`src/rtl/sampling_pkg.sv`:
```
// Shared state encoding and record-packing helpers for the sample_engine frame sampler.
package sampling_pkg;

    typedef enum logic [2:0] {
        IDLE,
        READ,
        EVAL,
        WRITE,
        DONE
    } state_t;

    // Widest record pack_record can assemble; DATAWIDTH must stay below this.
    localparam int MAX_REC = 1024;

    function automatic int lane_width(input int pairs);
        return (pairs <= 2) ? 1 : $clog2(pairs);
    endfunction

    // Sign in the top bit, lane index just above the word address, zeros elsewhere.
    function automatic logic [MAX_REC-1:0] pack_record(
        input logic        sgn,
        input logic [31:0] lane,
        input logic [31:0] addr,
        input int          dw,
        input int          lw,
        input int          aw
    );
        logic [MAX_REC-1:0] addr_mask;
        logic [MAX_REC-1:0] lane_mask;
        logic [MAX_REC-1:0] rec;
        addr_mask = (MAX_REC'(1) << aw) - MAX_REC'(1);
        lane_mask = (MAX_REC'(1) << lw) - MAX_REC'(1);
        rec = (MAX_REC'(addr) & addr_mask) | ((MAX_REC'(lane) & lane_mask) << aw);
        rec = rec | (MAX_REC'(sgn) << (dw - 1));
        return rec;
    endfunction

endpackage

```
`src/rtl/pair_absdiff.sv`:
```
// Absolute difference of one pixel pair and a strict (exclusive) threshold-band test.
module pair_absdiff #(
    parameter int PIXWIDTH = 16
) (
    input  logic [PIXWIDTH-1:0] a,
    input  logic [PIXWIDTH-1:0] b,
    input  logic [PIXWIDTH-1:0] thr_lo,
    input  logic [PIXWIDTH-1:0] thr_hi,
    output logic [PIXWIDTH:0]   diff,
    output logic                sgn,
    output logic                hit
);

    // One extra bit keeps the subtraction and compares free of wrap.
    always_comb begin
        sgn  = (a > b);
        diff = sgn ? ({1'b0, a} - {1'b0, b}) : ({1'b0, b} - {1'b0, a});
        hit  = ({1'b0, thr_lo} < diff) && (diff < {1'b0, thr_hi});
    end

endmodule

```
`src/rtl/sample_engine.sv`:
```
// Streams a window of packed pixel words, tests every pair against a threshold band
// and writes one address record per hit into sample SRAM.
module sample_engine
    import sampling_pkg::*;
#(
    parameter int DATAWIDTH = 32,
    parameter int PIXWIDTH  = 16,
    parameter int PAIRS     = DATAWIDTH / (2 * PIXWIDTH),
    parameter int ADDR      = 14,
    parameter int SDEPTH    = 1200,
    parameter int SADDR     = $clog2(SDEPTH)
) (
    input  logic                 clk,
    input  logic                 rst,
    input  logic                 start,
    input  logic [ADDR-1:0]      fbase,
    input  logic [ADDR:0]        flen,
    input  logic [PIXWIDTH-1:0]  thr_lo,
    input  logic [PIXWIDTH-1:0]  thr_hi,
    output logic                 load,
    output logic [ADDR-1:0]      faddr,
    input  logic [DATAWIDTH-1:0] fdata,
    output logic                 store,
    output logic [SADDR-1:0]     saddr,
    output logic [DATAWIDTH-1:0] sdata,
    output logic                 busy,
    output logic                 done,
    output logic                 overflow,
    output logic [SADDR:0]       hit_count
);

    localparam int             LW         = lane_width(PAIRS);
    localparam logic [SADDR:0] FULL_COUNT = (SADDR + 1)'(SDEPTH);

    state_t               state;
    state_t               state_next;

    logic [ADDR-1:0]      cur_addr;
    logic [ADDR:0]        words_left;
    logic [ADDR-1:0]      word_addr;
    logic [PIXWIDTH-1:0]  thr_lo_q;
    logic [PIXWIDTH-1:0]  thr_hi_q;
    logic [PAIRS-1:0]     mask;
    logic [PAIRS-1:0]     sgn_q;
    logic [SADDR:0]       hit_count_q;
    logic                 overflow_q;

    logic [PAIRS-1:0]     pair_hit;
    logic [PAIRS-1:0]     pair_sgn;
    logic [PIXWIDTH:0]    diff_unused [PAIRS];

    logic [LW-1:0]        low_lane;
    logic                 low_sgn;
    logic [PAIRS-1:0]     low_onehot;
    logic [PAIRS-1:0]     mask_rest;
    logic                 full;
    logic                 more_words;
    logic [MAX_REC-1:0]   rec_full;
    logic                 unused_rec;

    // Magnitudes stay visible on the lane instances for debug; only hit and sign drive the engine.
    for (genvar p = 0; p < PAIRS; p++) begin : g_pair
        pair_absdiff #(
            .PIXWIDTH (PIXWIDTH)
        ) u_pair (
            .a      (fdata[(2*p+2)*PIXWIDTH-1 -: PIXWIDTH]),
            .b      (fdata[(2*p+1)*PIXWIDTH-1 -: PIXWIDTH]),
            .thr_lo (thr_lo_q),
            .thr_hi (thr_hi_q),
            .diff   (diff_unused[p]),
            .sgn    (pair_sgn[p]),
            .hit    (pair_hit[p])
        );
    end

    // Descending scan so the lowest pending lane is the one left standing.
    always_comb begin
        low_lane = '0;
        low_sgn  = 1'b0;
        for (int i = PAIRS - 1; i >= 0; i--) begin
            if (mask[i]) begin
                low_lane = LW'(i);
                low_sgn  = sgn_q[i];
            end
        end
    end

    assign low_onehot = mask & (~mask + PAIRS'(1));
    assign mask_rest  = mask & ~low_onehot;
    assign full       = (hit_count_q == FULL_COUNT);
    assign more_words = (words_left != '0);

    always_ff @(posedge clk or negedge rst) begin
        if (!rst) begin
            state <= IDLE;
        end else begin
            state <= state_next;
        end
    end

    always_comb begin
        state_next = state;
        case (state)
            IDLE: begin
                if (start) begin
                    state_next = (flen == '0) ? DONE : READ;
                end
            end
            READ: state_next = EVAL;
            EVAL: begin
                if (pair_hit != '0) begin
                    state_next = WRITE;
                end else begin
                    state_next = more_words ? READ : DONE;
                end
            end
            WRITE: begin
                if (full) begin
                    state_next = DONE;
                end else if (mask_rest == '0) begin
                    state_next = more_words ? READ : DONE;
                end
            end
            DONE:    state_next = IDLE;
            default: state_next = IDLE;
        endcase
    end

    // Run parameters are captured on start so the caller may change them mid-scan.
    always_ff @(posedge clk or negedge rst) begin
        if (!rst) begin
            cur_addr    <= '0;
            words_left  <= '0;
            word_addr   <= '0;
            thr_lo_q    <= '0;
            thr_hi_q    <= '0;
            mask        <= '0;
            sgn_q       <= '0;
            hit_count_q <= '0;
            overflow_q  <= 1'b0;
        end else begin
            case (state)
                IDLE: begin
                    if (start) begin
                        cur_addr    <= fbase;
                        words_left  <= flen;
                        thr_lo_q    <= thr_lo;
                        thr_hi_q    <= thr_hi;
                        mask        <= '0;
                        hit_count_q <= '0;
                        overflow_q  <= 1'b0;
                    end
                end
                READ: begin
                    word_addr  <= cur_addr;
                    cur_addr   <= cur_addr + 1'b1;
                    words_left <= words_left - 1'b1;
                end
                EVAL: begin
                    mask  <= pair_hit;
                    sgn_q <= pair_sgn;
                end
                WRITE: begin
                    if (full) begin
                        overflow_q <= 1'b1;
                    end else begin
                        mask        <= mask_rest;
                        hit_count_q <= hit_count_q + 1'b1;
                    end
                end
                default: ;
            endcase
        end
    end

    assign rec_full   = pack_record(low_sgn, 32'(low_lane), 32'(word_addr), DATAWIDTH, LW, ADDR);
    assign unused_rec = ^rec_full[MAX_REC-1:DATAWIDTH];

    assign load      = (state == READ);
    assign busy      = (state != IDLE);
    assign done      = (state == DONE);
    assign faddr     = cur_addr;
    assign store     = (state == WRITE) && !full;
    assign saddr     = store ? hit_count_q[SADDR-1:0] : '0;
    assign sdata     = store ? rec_full[DATAWIDTH-1:0] : '0;
    assign overflow  = overflow_q;
    assign hit_count = hit_count_q;

endmodule

```
`config.mk`:
```
export PLATFORM = ihp-sg13g2
export DESIGN_NAME = sample_engine
export DESIGN_NICKNAME = d
export VERILOG_FILES = /design/src/rtl/sampling_pkg.sv /design/src/rtl/pair_absdiff.sv /design/src/rtl/sample_engine.sv
export SDC_FILE = /design/constraint.sdc
export NUM_CORES = 1
export LEC_CHECK = 0
export BUFFER_PORTS_ARGS = -buffer_cell sg13g2_buf_2
export CAP_MARGIN = 20
export CORE_ASPECT_RATIO = 0.5
export CORE_MARGIN = 20
export CORE_UTILIZATION = 52
export CTS_CLUSTER_SIZE = 4
export DETAILED_ROUTE_END_ITERATION = 10
export PLACE_DENSITY = 0.76
export SYNTH_ARGS = -nofsm -noshare
export SYNTH_HDL_FRONTEND = slang
export SYNTH_HIERARCHICAL = 1
export SYNTH_SLANG_ARGS = --single-unit
```
`constraint.sdc`:
```
create_clock -name clk -period 2.7 [get_ports clk]
set_input_delay 0.54 -clock clk [delete_from_list [all_inputs] [get_ports clk]]
set_output_delay 0.54 -clock clk [all_outputs]
set_load 0.01 [all_outputs]
```
==> results of run 1 <==
## metal layers
metal / vias to the layer above / global-route usage, % / wire (µm)
Metal4: 3 / 0.289 / 1800
Metal2: 3792 / 28.7 / 18900
Metal5: - / 0 / 21
Metal3: 297 / 13.5 / 12000
Metal1: 4128 / - / -
## worst register-to-register path: stages (launching register included)
cell             delay (ps)
sg13g2_dfrbpq_1         260
sg13g2_nand3_1          110
sg13g2_a221oi_1         200
sg13g2_or2_1            120
sg13g2_a221oi_1          40
sg13g2_or3_1            140
sg13g2_o21ai_1          130
sg13g2_a221oi_1         130
sg13g2_o21ai_1          110
sg13g2_and4_2           230
sg13g2_nand2_2           60
sg13g2_nor3_2           120
sg13g2_a21oi_1           60
sg13g2_o21ai_1           50
## power by group
part	internal, mW	switching, mW
Clock	0.889	0.420
Combinational	1.14	1.26
Sequential	2.66	0.374
Total	4.69	2.06
## flip-flops by register name (all words and copies together) (netlist names), 3 cells and up
signal      flops
hit_count      12
thr_hi_q       16
words_left     15
state           3
faddr          14
word_addr      14
thr_lo_q       16
## area by class of cell
class	count	area (µm²)
clock buffers	17	749
clock inverters	3	16.3
fillers	1268	7800
inverters	48	292
multi-input cells	735	7740
flip-flops and latches	93	4560
tie cells	17	123
repair buffers	408	3510
## worst paths after layout
kind,startpoint,endpoint,slack (ps)
max in group asynchronous,rst,hit_count[3],1500
min in group asynchronous,rst,word_addr[13],490
worst min-delay path,words_left[13],words_left[13],300
worst max register to register,thr_hi_q[3],mask,800
worst min register to register,words_left[13],words_left[13],300
worst max-delay path,fdata[20],mask,-120
## what timing repair did
action	CTS	global route
endpoints found under the setup margin	4	4
pin swaps	30	30
setup buffers	19	15
gates resized for setup	18	18
==> impl_table.tex, run 1 <==
\begin{tabular}{lr}
\hline
Metric & Value \\
\hline
\multicolumn{2}{l}{\textbf{Route}} \\
Post-DRT Antenna Nets & 0 \\
Final routed wirelength across all metal layers & 32700 µm \\
DRC violation count after routing & 0 \\
Vias per Instance & 6.22 \\
Wire length per cell & 24.8 µm \\
Iteration-0 DRC count of the detailed router & 489 \\
Total via count in the routed design & 8220 \\
Number of search-and-repair iterations in the first detailed-routing pass & 5 \\
\multicolumn{2}{l}{\textbf{Critical path}} \\
Buffers \& Inverters on Critical Path & 4 \\
Family with the most delay on the worst path & simple AND/OR/NAND/NOR gates \\
CP Data Arrival Time & 2970 ps \\
Critical path depth in cells & 21 \\
Critical path class & in -> reg \\
CP Capture Type & flop \\
Largest fanout on the critical path & 4 \\
Critical Path Source Type & primary input \\
Worst Path Required & 2850 ps \\
Max stage delay on crit path & 230 ps \\
Count of cells along the worst register-to-register path & 13 \\
Cell breakdown of the critical path & buf\_8 -> xnor2\_1 -> buf\_2 -> nand4\_1 -> nor4\_2 -> a221oi\_1 -> buf\_2 -> mux2\_1 -> a221oi\_1 -> xor2\_1 -> buf\_2 -> nor2\_2 -> or3\_1 -> o21ai\_1 -> a221oi\_1 -> o21ai\_1 -> and4\_2 -> nand2\_2 -> nor3\_2 -> a21oi\_1 -> o21ai\_1 \\
Slowest CP cell & sg13g2\_and4\_2 \\
\multicolumn{2}{l}{\textbf{Clock tree}} \\
Later-pin clock latency in the skew report & 290 ps \\
CTS Hold Bufs & 0 \\
Clock slew at the register clock pins of the worst setup and hold paths & 30 ps \\
TritonCTS clock tree & done \\
Master cell of the clock root buffer & sg13g2\_buf\_8 \\
Number of H-tree levels & 4 \\
\# clock sinks & 93 \\
CTS max path bufs & 2 \\
Total clock buffers created by CTS & 17 \\
\multicolumn{2}{l}{\textbf{Cells and area}} \\
Fraction of final layout cells sized beyond drive strength 1 & 18.7\% \\
Post-synthesis to final-layout area growth & 27.2\% \\
Final standard cell utilization of the core & 68.5\% \\
Layout net count & 1416 \\
Most common library cell in the layout ignoring fill and taps & sg13g2\_buf\_1 \\
Count of inserted antenna diode cells & 0 \\
Final design area excluding fillers & 0.0170 mm² \\
Most used cells in the layout excluding fill and tap cells & sg13g2\_buf\_1, sg13g2\_buf\_2, sg13g2\_dfrbpq\_1, sg13g2\_o21ai\_1, sg13g2\_nor2\_1 \\
Non-Filler Instances & 1321 \\
\multicolumn{2}{l}{\textbf{Place}} \\
Final estimated routing congestion in global placement & 0.514 \\
HPWL Detailed & 26200 µm \\
Worst slack at placement & -385 ps \\
Count of input and output buffers & 152 \\
Standard cell area after detailed placement & 0.0157 mm² \\
Number of placed instances with taps included & 1268 \\
\multicolumn{2}{l}{\textbf{Timing}} \\
Transition at the pin with the smallest max-transition slack & 320 ps \\
Number of max-fanout violations in the final report & 1 \\
Worst path setup slack after routing & -120 ps \\
Fin crit period & 2820 ps \\
Relative slew slack & 87.2\% \\
Sum Neg Setup Slack & -324 ps \\
Final setup skew & 7.04 ps \\
Final worst path period share & 104\% \\
Setup repair after global routing missed its margin & yes \\
Slew Viols, Final & 0 \\
Final setup violation count & 4 \\
Final hold viol count & 0 \\
Final hold slack & 297 ps \\
Highest clock rate & 0.355 GHz \\
\multicolumn{2}{l}{\textbf{GRT}} \\
Global-route total usage across every layer & 10.1\% \\
Wire length of the first global-routing pass & 50600 µm \\
Maximum number of pins on one net before global-route repair & 17 \\
Vias in the first global route & 7922 \\
Antenna violations before repair & 0 \\
Gr ovfl total & 0 \\
\multicolumn{2}{l}{\textbf{Logic synthesis}} \\
Gate Count Post-Synth & 949 \\
Combined area of all synthesized cells & 0.0133 mm² \\
Syn Area/Cell & 14.1 µm² \\
Syn. warnings & 4 \\
\multicolumn{2}{l}{\textbf{Floorplanning}} \\
Die boundary width & 267 µm \\
Number of top-level pins & 170 \\
Standard-cell rows & 29 \\
Tap cells & 0 \\
Die Outline Area & 0.0409 mm² \\
Initial core utilization & 53.8\% \\
Core outline area & 0.0248 mm² \\
Height of the die & 153 µm \\
\multicolumn{2}{l}{\textbf{Pwr}} \\
Ratio of total power to cell area & 397 mW/mm² \\
Largest vdd supply drop & 7.70 mV \\
Cell leakage power & 597 nW \\
Total power consumption of the routed design & 6.75 mW \\
\multicolumn{2}{l}{\textbf{Flow run}} \\
Max-capacitance violation count & 0 \\
\multicolumn{2}{l}{\textbf{Status}} \\
Status & finished, violations left \\
Violated checks & max-fanout violations, negative setup slack \\
\multicolumn{2}{l}{\textbf{Min path}} \\
Classification of the worst-slack hold path & reg -> reg \\
Number of cells traversed by the worst hold path & 2 \\
\hline
\end{tabular}
(Power assumes the default switching activity.)
==> run 2: changes to the inputs <==
==> constraint.sdc (replaced) <==
create_clock -name clk -period 2.7 [get_ports clk]
set_input_delay 0.54 -clock clk [delete_from_list [all_inputs] [get_ports clk]]
set_output_delay 0.54 -clock clk [all_outputs]
set_load 0.1 [all_outputs]
==> run 2 against run 1 <==
The run still ends with max-fanout violations, negative setup slack unresolved; largest cell class unchanged; sequential power about the same; register-to-register slack better by 50 ps; die area stayed put; critical path depth increased by 2; combinational power rose by 28%.
==> impl_table.tex, run 2 (synthesized netlist as in run 1, its figures left out) <==
\begin{tabular}{lr}
\hline
Metric & Value \\
\hline
\multicolumn{2}{l}{\textbf{Cells and area}} \\
Fraction of final layout cells sized beyond drive strength 1 & 18.3\% (-0.43 points) \\
Most used cells in the layout excluding fill and tap cells & sg13g2\_buf\_1, sg13g2\_buf\_2, sg13g2\_dfrbpq\_1, sg13g2\_o21ai\_1, sg13g2\_nor2\_1 \\
Most common library cell in the layout ignoring fill and taps & sg13g2\_buf\_1 \\
Layout net count & 1403 (-0.92\%) \\
Count of inserted antenna diode cells & 0 (unchanged) \\
Biggest regs & thr\_hi\_q x16, thr\_lo\_q x16, words\_left x15 \\
Non-Filler Instances & 1308 (-0.98\%) \\
Post-synthesis to final-layout area growth & 25.9\% \\
Final design area excluding fillers & 0.0168 mm² (-1.1\%) \\
\multicolumn{2}{l}{\textbf{Timing}} \\
Worst path setup slack after routing & -75.7 ps (+44.2 ps) \\
Slew Viols, Final & 0 (unchanged) \\
Setup repair after global routing missed its margin & yes \\
Highest clock rate & 0.360 GHz (+1.6\%) \\
Final hold viol count & 0 (unchanged) \\
Transition at the pin with the smallest max-transition slack & 320 ps (+0.0358 ps) \\
Sum Neg Setup Slack & -264 ps (+60.1 ps) \\
Final setup skew & 7.18 ps (+0.136 ps) \\
Final worst path period share & 103\% (-1.6 points) \\
Fin crit period & 2780 ps (-44.2 ps) \\
Relative slew slack & 87.2\% (about the same) \\
Number of max-fanout violations in the final report & 1 (unchanged) \\
Final setup violation count & 4 (unchanged) \\
\multicolumn{2}{l}{\textbf{Floorplanning}} \\
Core outline area & 0.0248 mm² (unchanged) \\
Standard-cell rows & 29 (unchanged) \\
Die boundary width & 267 µm (unchanged) \\
Die Outline Area & 0.0409 mm² (unchanged) \\
Tap cells & 0 (unchanged) \\
Height of the die & 153 µm (unchanged) \\
Initial core utilization & 53.8\% (unchanged) \\
Number of top-level pins & 170 (unchanged) \\
\multicolumn{2}{l}{\textbf{Route}} \\
Vias per Instance & 6.13 (-1.4\%) \\
Total via count in the routed design & 8023 (-2.4\%) \\
Wire length per cell & 24.7 µm (-0.22\%) \\
Post-DRT Antenna Nets & 0 (unchanged) \\
Number of search-and-repair iterations in the first detailed-routing pass & 5 (unchanged) \\
Iteration-0 DRC count of the detailed router & 586 (+20\%) \\
Final routed wirelength across all metal layers & 32300 µm (-1.2\%) \\
DRC violation count after routing & 0 (unchanged) \\
\multicolumn{2}{l}{\textbf{Place}} \\
HPWL Detailed & 26300 µm (+0.32\%) \\
Standard cell area after detailed placement & 0.0157 mm² (about the same) \\
Final estimated routing congestion in global placement & 0.504 (-2.0\%) \\
Number of placed instances with taps included & 1265 (-0.24\%) \\
Count of input and output buffers & 152 (unchanged) \\
\multicolumn{2}{l}{\textbf{Critical path}} \\
Count of cells along the worst register-to-register path & 16 (+3) \\
Worst Path Required & 2860 ps (about the same) \\
Critical path class & in -> reg \\
CP Data Arrival Time & 2940 ps (-30 ps) \\
Largest fanout on the critical path & 5 (+1) \\
R2R Path Start & thr\_lo\_q[1] \\
Critical Path Source Type & primary input \\
CP Capture Type & flop \\
Internal reg-to-reg setup slack & 850 ps (+50 ps) \\
Critical R2R Capture & state[2] \\
\multicolumn{2}{l}{\textbf{Status}} \\
Violated checks & max-fanout violations, negative setup slack \\
Status & finished, violations left \\
\multicolumn{2}{l}{\textbf{GRT}} \\
Wire length of the first global-routing pass & 50400 µm (-0.53\%) \\
Most heavily used metal layer in global routing & Metal2 \\
Maximum number of pins on one net before global-route repair & 17 (unchanged) \\
Vias in the first global route & 7794 (-1.6\%) \\
Antenna violations before repair & 0 (unchanged) \\
Metal2 capacity usage during global routing & 29.0\% (+0.36 points) \\
Metal4 routing resource usage after global routing & 0.332\% (+0.043 points) \\
Gr ovfl total & 0 (unchanged) \\
Metal3 global-route usage & 13.2\% (-0.30 points) \\
Global-route total usage across every layer & 10.1\% (about the same) \\
\multicolumn{2}{l}{\textbf{Min path}} \\
Hold worst-path end & words\_left[13] \\
Classification of the worst-slack hold path & reg -> reg \\
Number of cells traversed by the worst hold path & 2 (unchanged) \\
Hold\_sp & words\_left[13] \\
\multicolumn{2}{l}{\textbf{Clock tree}} \\
TritonCTS clock tree & done \\
Later-pin clock latency in the skew report & 290 ps (about the same) \\
Clock slew at the register clock pins of the worst setup and hold paths & 30 ps (about the same) \\
Master cell of the clock root buffer & sg13g2\_buf\_8 \\
Number of H-tree levels & 4 (unchanged) \\
Total clock buffers created by CTS & 17 (unchanged) \\
\# clock sinks & 93 (unchanged) \\
CTS max path bufs & 2 (unchanged) \\
\multicolumn{2}{l}{\textbf{Pwr}} \\
Cell leakage power & 602 nW (+0.95\%) \\
Largest vdd supply drop & 16.7 mV (+120\%) \\
Total power consumption of the routed design & 7.39 mW (+9.6\%) \\
Ratio of total power to cell area & 440 mW/mm² (+11\%) \\
\multicolumn{2}{l}{\textbf{Flow run}} \\
Max-capacitance violation count & 0 (unchanged) \\
\hline
\end{tabular}
-- run 2: cell count changes in the layout (fill, tap and decap cells not counted), moves of 2 or more --
cell	change
sg13g2_nor4_1	+2
sg13g2_buf_2	+2
sg13g2_nor2_1	+2
sg13g2_nor4_2	-2
sg13g2_nor2_2	-2
sg13g2_buf_4	-2
sg13g2_buf_1	-12
-- run 2: cell type report --
| class | instances | area [µm²] |
|---|---|---|
| Inverter | 48 | 287 |
| Fill cell | 1283 | 7990 |
| Clock inverter | 3 | 16.3 |
| Multi-Input combinational cell | 735 | 7700 |
| Sequential cell | 93 | 4560 |
| Clock buffer | 17 | 749 |
| Timing Repair Buffer | 395 | 3360 |
| Tie cell | 17 | 123 |
-- run 2: metal layers --
layer	share of wire, %	wire (µm)
Metal2	58	18800
Metal3	37	11900
Metal4	5.3	1710
Metal5	0	0
-- run 2: report_power, final --
part,switching (mW),internal (mW)
sequential,0.371,2.66
combinational,1.93,1.13
clock,0.414,0.889
-- run 2: through the flow --
step / setup slack [ps] / hold slack, ps / util [%]
2_1_floorplan: -45.3 / 270 / -
3_3_place_gp: -320 / 283 / 63.2
3_5_place_dp: -340 / 291 / 63.2
4_1_cts: -13.7 / 301 / 67.2
5_1_grt: -208 / 319 / 67.8
6_report: -75.7 / 298 / 67.8
-- run 2: what timing repair did --
item                                    in CTS  in global routing
cloned                                       0                  0
pin swaps                                   21                 28
resized for setup                           14                  9
endpoints found under the setup margin       4                  4
setup buffers                               14                 10
hold buffers                                 0                  0
-- run 2: how the worst max path moves through the flow --
stage | start | to
floorplan | fdata[9] | state[0]
global route | fdata[4] | state[2]
detailed placement | fdata[16] | mask
CTS | fdata[20] | state[0]
finish | fdata[0] | mask
global placement | fdata[16] | mask
-- run 2: critical path: stages --
cell            delay [ps]
sg13g2_buf_8            60
sg13g2_nor2b_2         160
sg13g2_a21o_2          150
sg13g2_a21oi_2          60
sg13g2_o21ai_1         190
sg13g2_buf_1           130
sg13g2_nand3_1         140
sg13g2_buf_1           110
sg13g2_nand2_1          50
sg13g2_a21oi_2          80
sg13g2_o21ai_1         130
sg13g2_xor2_1           90
sg13g2_buf_2           120
sg13g2_buf_1            80
sg13g2_buf_1            70
sg13g2_a21o_1          110
sg13g2_a22oi_1          90
sg13g2_a21o_1          130
sg13g2_and4_1          200
sg13g2_nand2_2          70
sg13g2_nor3_2           90
sg13g2_a21oi_1          50
sg13g2_o21ai_1          40
==> run 3: changes to the inputs <==
==> constraint.sdc (replaced) <==
create_clock -name clk -period 2.7 [get_ports clk]
set_input_delay 0.135 -clock clk [delete_from_list [all_inputs] [get_ports clk]]
set_output_delay 0.135 -clock clk [all_outputs]
set_load 0.1 [all_outputs]
==> run 3 against run 2 <==
Register-to-register slack lost 30 ps; the run ends with max-fanout violations unresolved; critical path depth shrank 5; largest power group is now registers; design area shrank 7.0%.
==> impl_table.tex, run 3 (synthesized netlist as in run 1, its figures left out) <==
\begin{tabular}{lr}
\hline
Metric & Value \\
\hline
\multicolumn{2}{l}{\textbf{Place}} \\
Worst slack at placement & -178 ps (+162 ps) \\
Standard cell area after detailed placement & 0.0147 mm² (-6.2\%) \\
HPWL Detailed & 25300 µm (-3.8\%) \\
Count of input and output buffers & 152 (unchanged) \\
Final estimated routing congestion in global placement & 0.513 (+1.8\%) \\
\multicolumn{2}{l}{\textbf{GRT}} \\
Antenna violations before repair & 0 (unchanged) \\
Vias in the first global route & 7409 (-4.9\%) \\
Metal2 capacity usage during global routing & 26.5\% (-2.5 points) \\
Metal3 global-route usage & 13.4\% (+0.16 points) \\
Wire length of the first global-routing pass & 48100 µm (-4.5\%) \\
Metal4 routing resource usage after global routing & 0.343\% (+0.011 points) \\
Maximum number of pins on one net before global-route repair & 17 (unchanged) \\
Most heavily used metal layer in global routing & Metal2 \\
Global-route total usage across every layer & 9.65\% (-0.50 points) \\
Gr ovfl total & 0 (unchanged) \\
\multicolumn{2}{l}{\textbf{Route}} \\
Total via count in the routed design & 7517 (-6.3\%) \\
Wire length per cell & 26.1 µm (+5.6\%) \\
Iteration-0 DRC count of the detailed router & 579 (-1.2\%) \\
Length of routed wiring on Metal2 & 17500 µm (-6.7\%) \\
Final routed wirelength across all metal layers & 30800 µm (-4.7\%) \\
Vias per Instance & 6.37 (+3.9\%) \\
DRC violation count after routing & 0 (unchanged) \\
Number of search-and-repair iterations in the first detailed-routing pass & 5 (unchanged) \\
Post-DRT Antenna Nets & 0 (unchanged) \\
Length of routed Metal4 wiring & 1470 µm (-14\%) \\
Metal3 wirelength from detailed routing & 11800 µm (-0.40\%) \\
\multicolumn{2}{l}{\textbf{Timing}} \\
Final hold viol count & 0 (unchanged) \\
Transition at the pin with the smallest max-transition slack & 310 ps (-10.3 ps) \\
Sum Neg Setup Slack & 0 ps (+264 ps) \\
Fin crit period & 2540 ps (-236 ps) \\
Final worst path period share & 94.1\% (-8.8 points) \\
Relative slew slack & 87.6\% (+0.41 points) \\
Number of max-fanout violations in the final report & 1 (unchanged) \\
Highest clock rate & 0.394 GHz (+9.3\%) \\
Slew Viols, Final & 0 (unchanged) \\
Final setup violation count & 0 (-4) \\
Final setup skew & 10.8 ps (+3.63 ps) \\
Final hold slack & 25.1 ps (-273 ps) \\
Worst path setup slack after routing & 161 ps (+236 ps) \\
\multicolumn{2}{l}{\textbf{Clock tree}} \\
TritonCTS clock tree & done \\
Number of H-tree levels & 4 (unchanged) \\
Total clock buffers created by CTS & 17 (unchanged) \\
CTS max path bufs & 2 (unchanged) \\
Later-pin clock latency in the skew report & 290 ps (about the same) \\
Master cell of the clock root buffer & sg13g2\_buf\_8 \\
Clock slew at the register clock pins of the worst setup and hold paths & 30 ps (about the same) \\
\# clock sinks & 93 (unchanged) \\
\multicolumn{2}{l}{\textbf{Cells and area}} \\
Final standard cell utilization of the core & 63.0\% (-4.7 points) \\
Most used cells in the layout excluding fill and tap cells & sg13g2\_buf\_2, sg13g2\_buf\_1, sg13g2\_dfrbpq\_1, sg13g2\_o21ai\_1, sg13g2\_nor2\_1 \\
Layout net count & 1275 (-9.1\%) \\
Fraction of final layout cells sized beyond drive strength 1 & 17.1\% (-1.2 points) \\
Most common library cell in the layout ignoring fill and taps & sg13g2\_buf\_2 \\
Biggest regs & thr\_hi\_q x16, thr\_lo\_q x16, words\_left x15 \\
Post-synthesis to final-layout area growth & 17.1\% \\
Count of inserted antenna diode cells & 0 (unchanged) \\
Final design area excluding fillers & 0.0156 mm² (-7.0\%) \\
\multicolumn{2}{l}{\textbf{Flow run}} \\
Max-capacitance violation count & 0 (unchanged) \\
\multicolumn{2}{l}{\textbf{Floorplanning}} \\
Number of top-level pins & 170 (unchanged) \\
Tap cells & 0 (unchanged) \\
Initial core utilization & 53.8\% (unchanged) \\
Standard-cell rows & 29 (unchanged) \\
Core outline area & 0.0248 mm² (unchanged) \\
Die Outline Area & 0.0409 mm² (unchanged) \\
Height of the die & 153 µm (unchanged) \\
Die boundary width & 267 µm (unchanged) \\
\multicolumn{2}{l}{\textbf{Min path}} \\
Hold\_sp & fbase[5] \\
Classification of the worst-slack hold path & in -> reg \\
\multicolumn{2}{l}{\textbf{Critical path}} \\
CP Data Arrival Time & 2710 ps (-230 ps) \\
Cell breakdown of the critical path & buf\_2 -> xnor2\_1 -> nand4\_1 -> nor2\_1 -> o21ai\_1 -> and3\_1 -> buf\_1 -> o21ai\_1 -> a21o\_1 -> nand2\_1 -> and2\_1 -> a221oi\_1 -> a221oi\_1 -> o21ai\_1 -> and4\_1 -> nand2\_1 -> nor3\_1 -> or3\_1 \\
CP Capture Type & flop \\
Largest fanout on the critical path & 8 (+3) \\
Critical Path Source Type & primary input \\
Cell with the most instances on the worst path & sg13g2\_o21ai\_1 \\
R2R Path Start & thr\_hi\_q[3] \\
Critical path class & in -> reg \\
Slowest CP cell & sg13g2\_nand4\_1 \\
Worst Path Required & 2870 ps (about the same) \\
Max stage delay on crit path & 250 ps (+50 ps) \\
CP Launch Point & fdata[9] \\
\multicolumn{2}{l}{\textbf{Pwr}} \\
Ratio of total power to cell area & 463 mW/mm² (+5.2\%) \\
Largest vdd supply drop & 9.33 mV (-44\%) \\
Cell leakage power & 665 nW (+10\%) \\
\multicolumn{2}{l}{\textbf{Status}} \\
Violated checks & max-fanout violations \\
Status & finished, violations left \\
\hline
\end{tabular}
[run 3: timing repair]
| action | 4_1_cts | 5_1_grt |
|---|---|---|
| setup buffers | 0 | 15 |
| hold buffers | 1 | 0 |
| endpoints found under the setup margin | 0 | 4 |
| gates resized for setup | 0 | 3 |
| hold endpoints to repair | 1 | 0 |
[run 3: stage by stage]
stage	std cells	total power, mW
2_1_floorplan	965	5.32
3_3_place_gp	1144	5.83
3_5_place_dp	1144	5.90
4_1_cts	1165	7.22
5_1_grt	1180	7.58
6_report	1180	7.24
[run 3: worst max-delay path, delay by kind of cell]
family | cells | cell delay, ps
XOR/XNOR | 1 | 180
buffers and inverters | 2 | 210
AO/OA/AOI/OAI | 6 | 850
AND/OR/NAND/NOR | 9 | 1340
[run 3: cell type report]
cell class,instances,area (µm²)
clock buffer,17,749
timing repair buffer,267,2230
fill,1313,9160
multi-input combinational,735,7660
inverter,48,287
clock inverter,3,16.3
sequential,93,4560
tie,17,123
[run 3: per-layer routing]
layer | vias up | part of all wire (%)
Metal3 | 229 | 38
Metal1 | 3830 | -
Metal2 | 3456 | 57
Metal5 | - | 0.036
Metal4 | 2 | 4.8
[run 3: final timing paths]
| check | slack, ps | cells past startpoint | endpoint |
|---|---|---|---|
| max in group asynchronous | 1860 | 4 | thr_hi_q[5] |
| min in group asynchronous | 50 | 1 | words_left[4] |
| min | 30 | 3 | faddr[5] |
| min reg2reg | 290 | 2 | words_left[14] |
| max | 160 | 18 | state[0] |
| max reg2reg | 820 | 12 | state[0] |
[run 3: report_power, final]
part | switching, mW | total [mW] | internal (mW)
logic | 1.86 | 2.90 | 1.04
clock network | 0.420 | 1.31 | 0.889
registers | 0.363 | 3.02 | 2.66
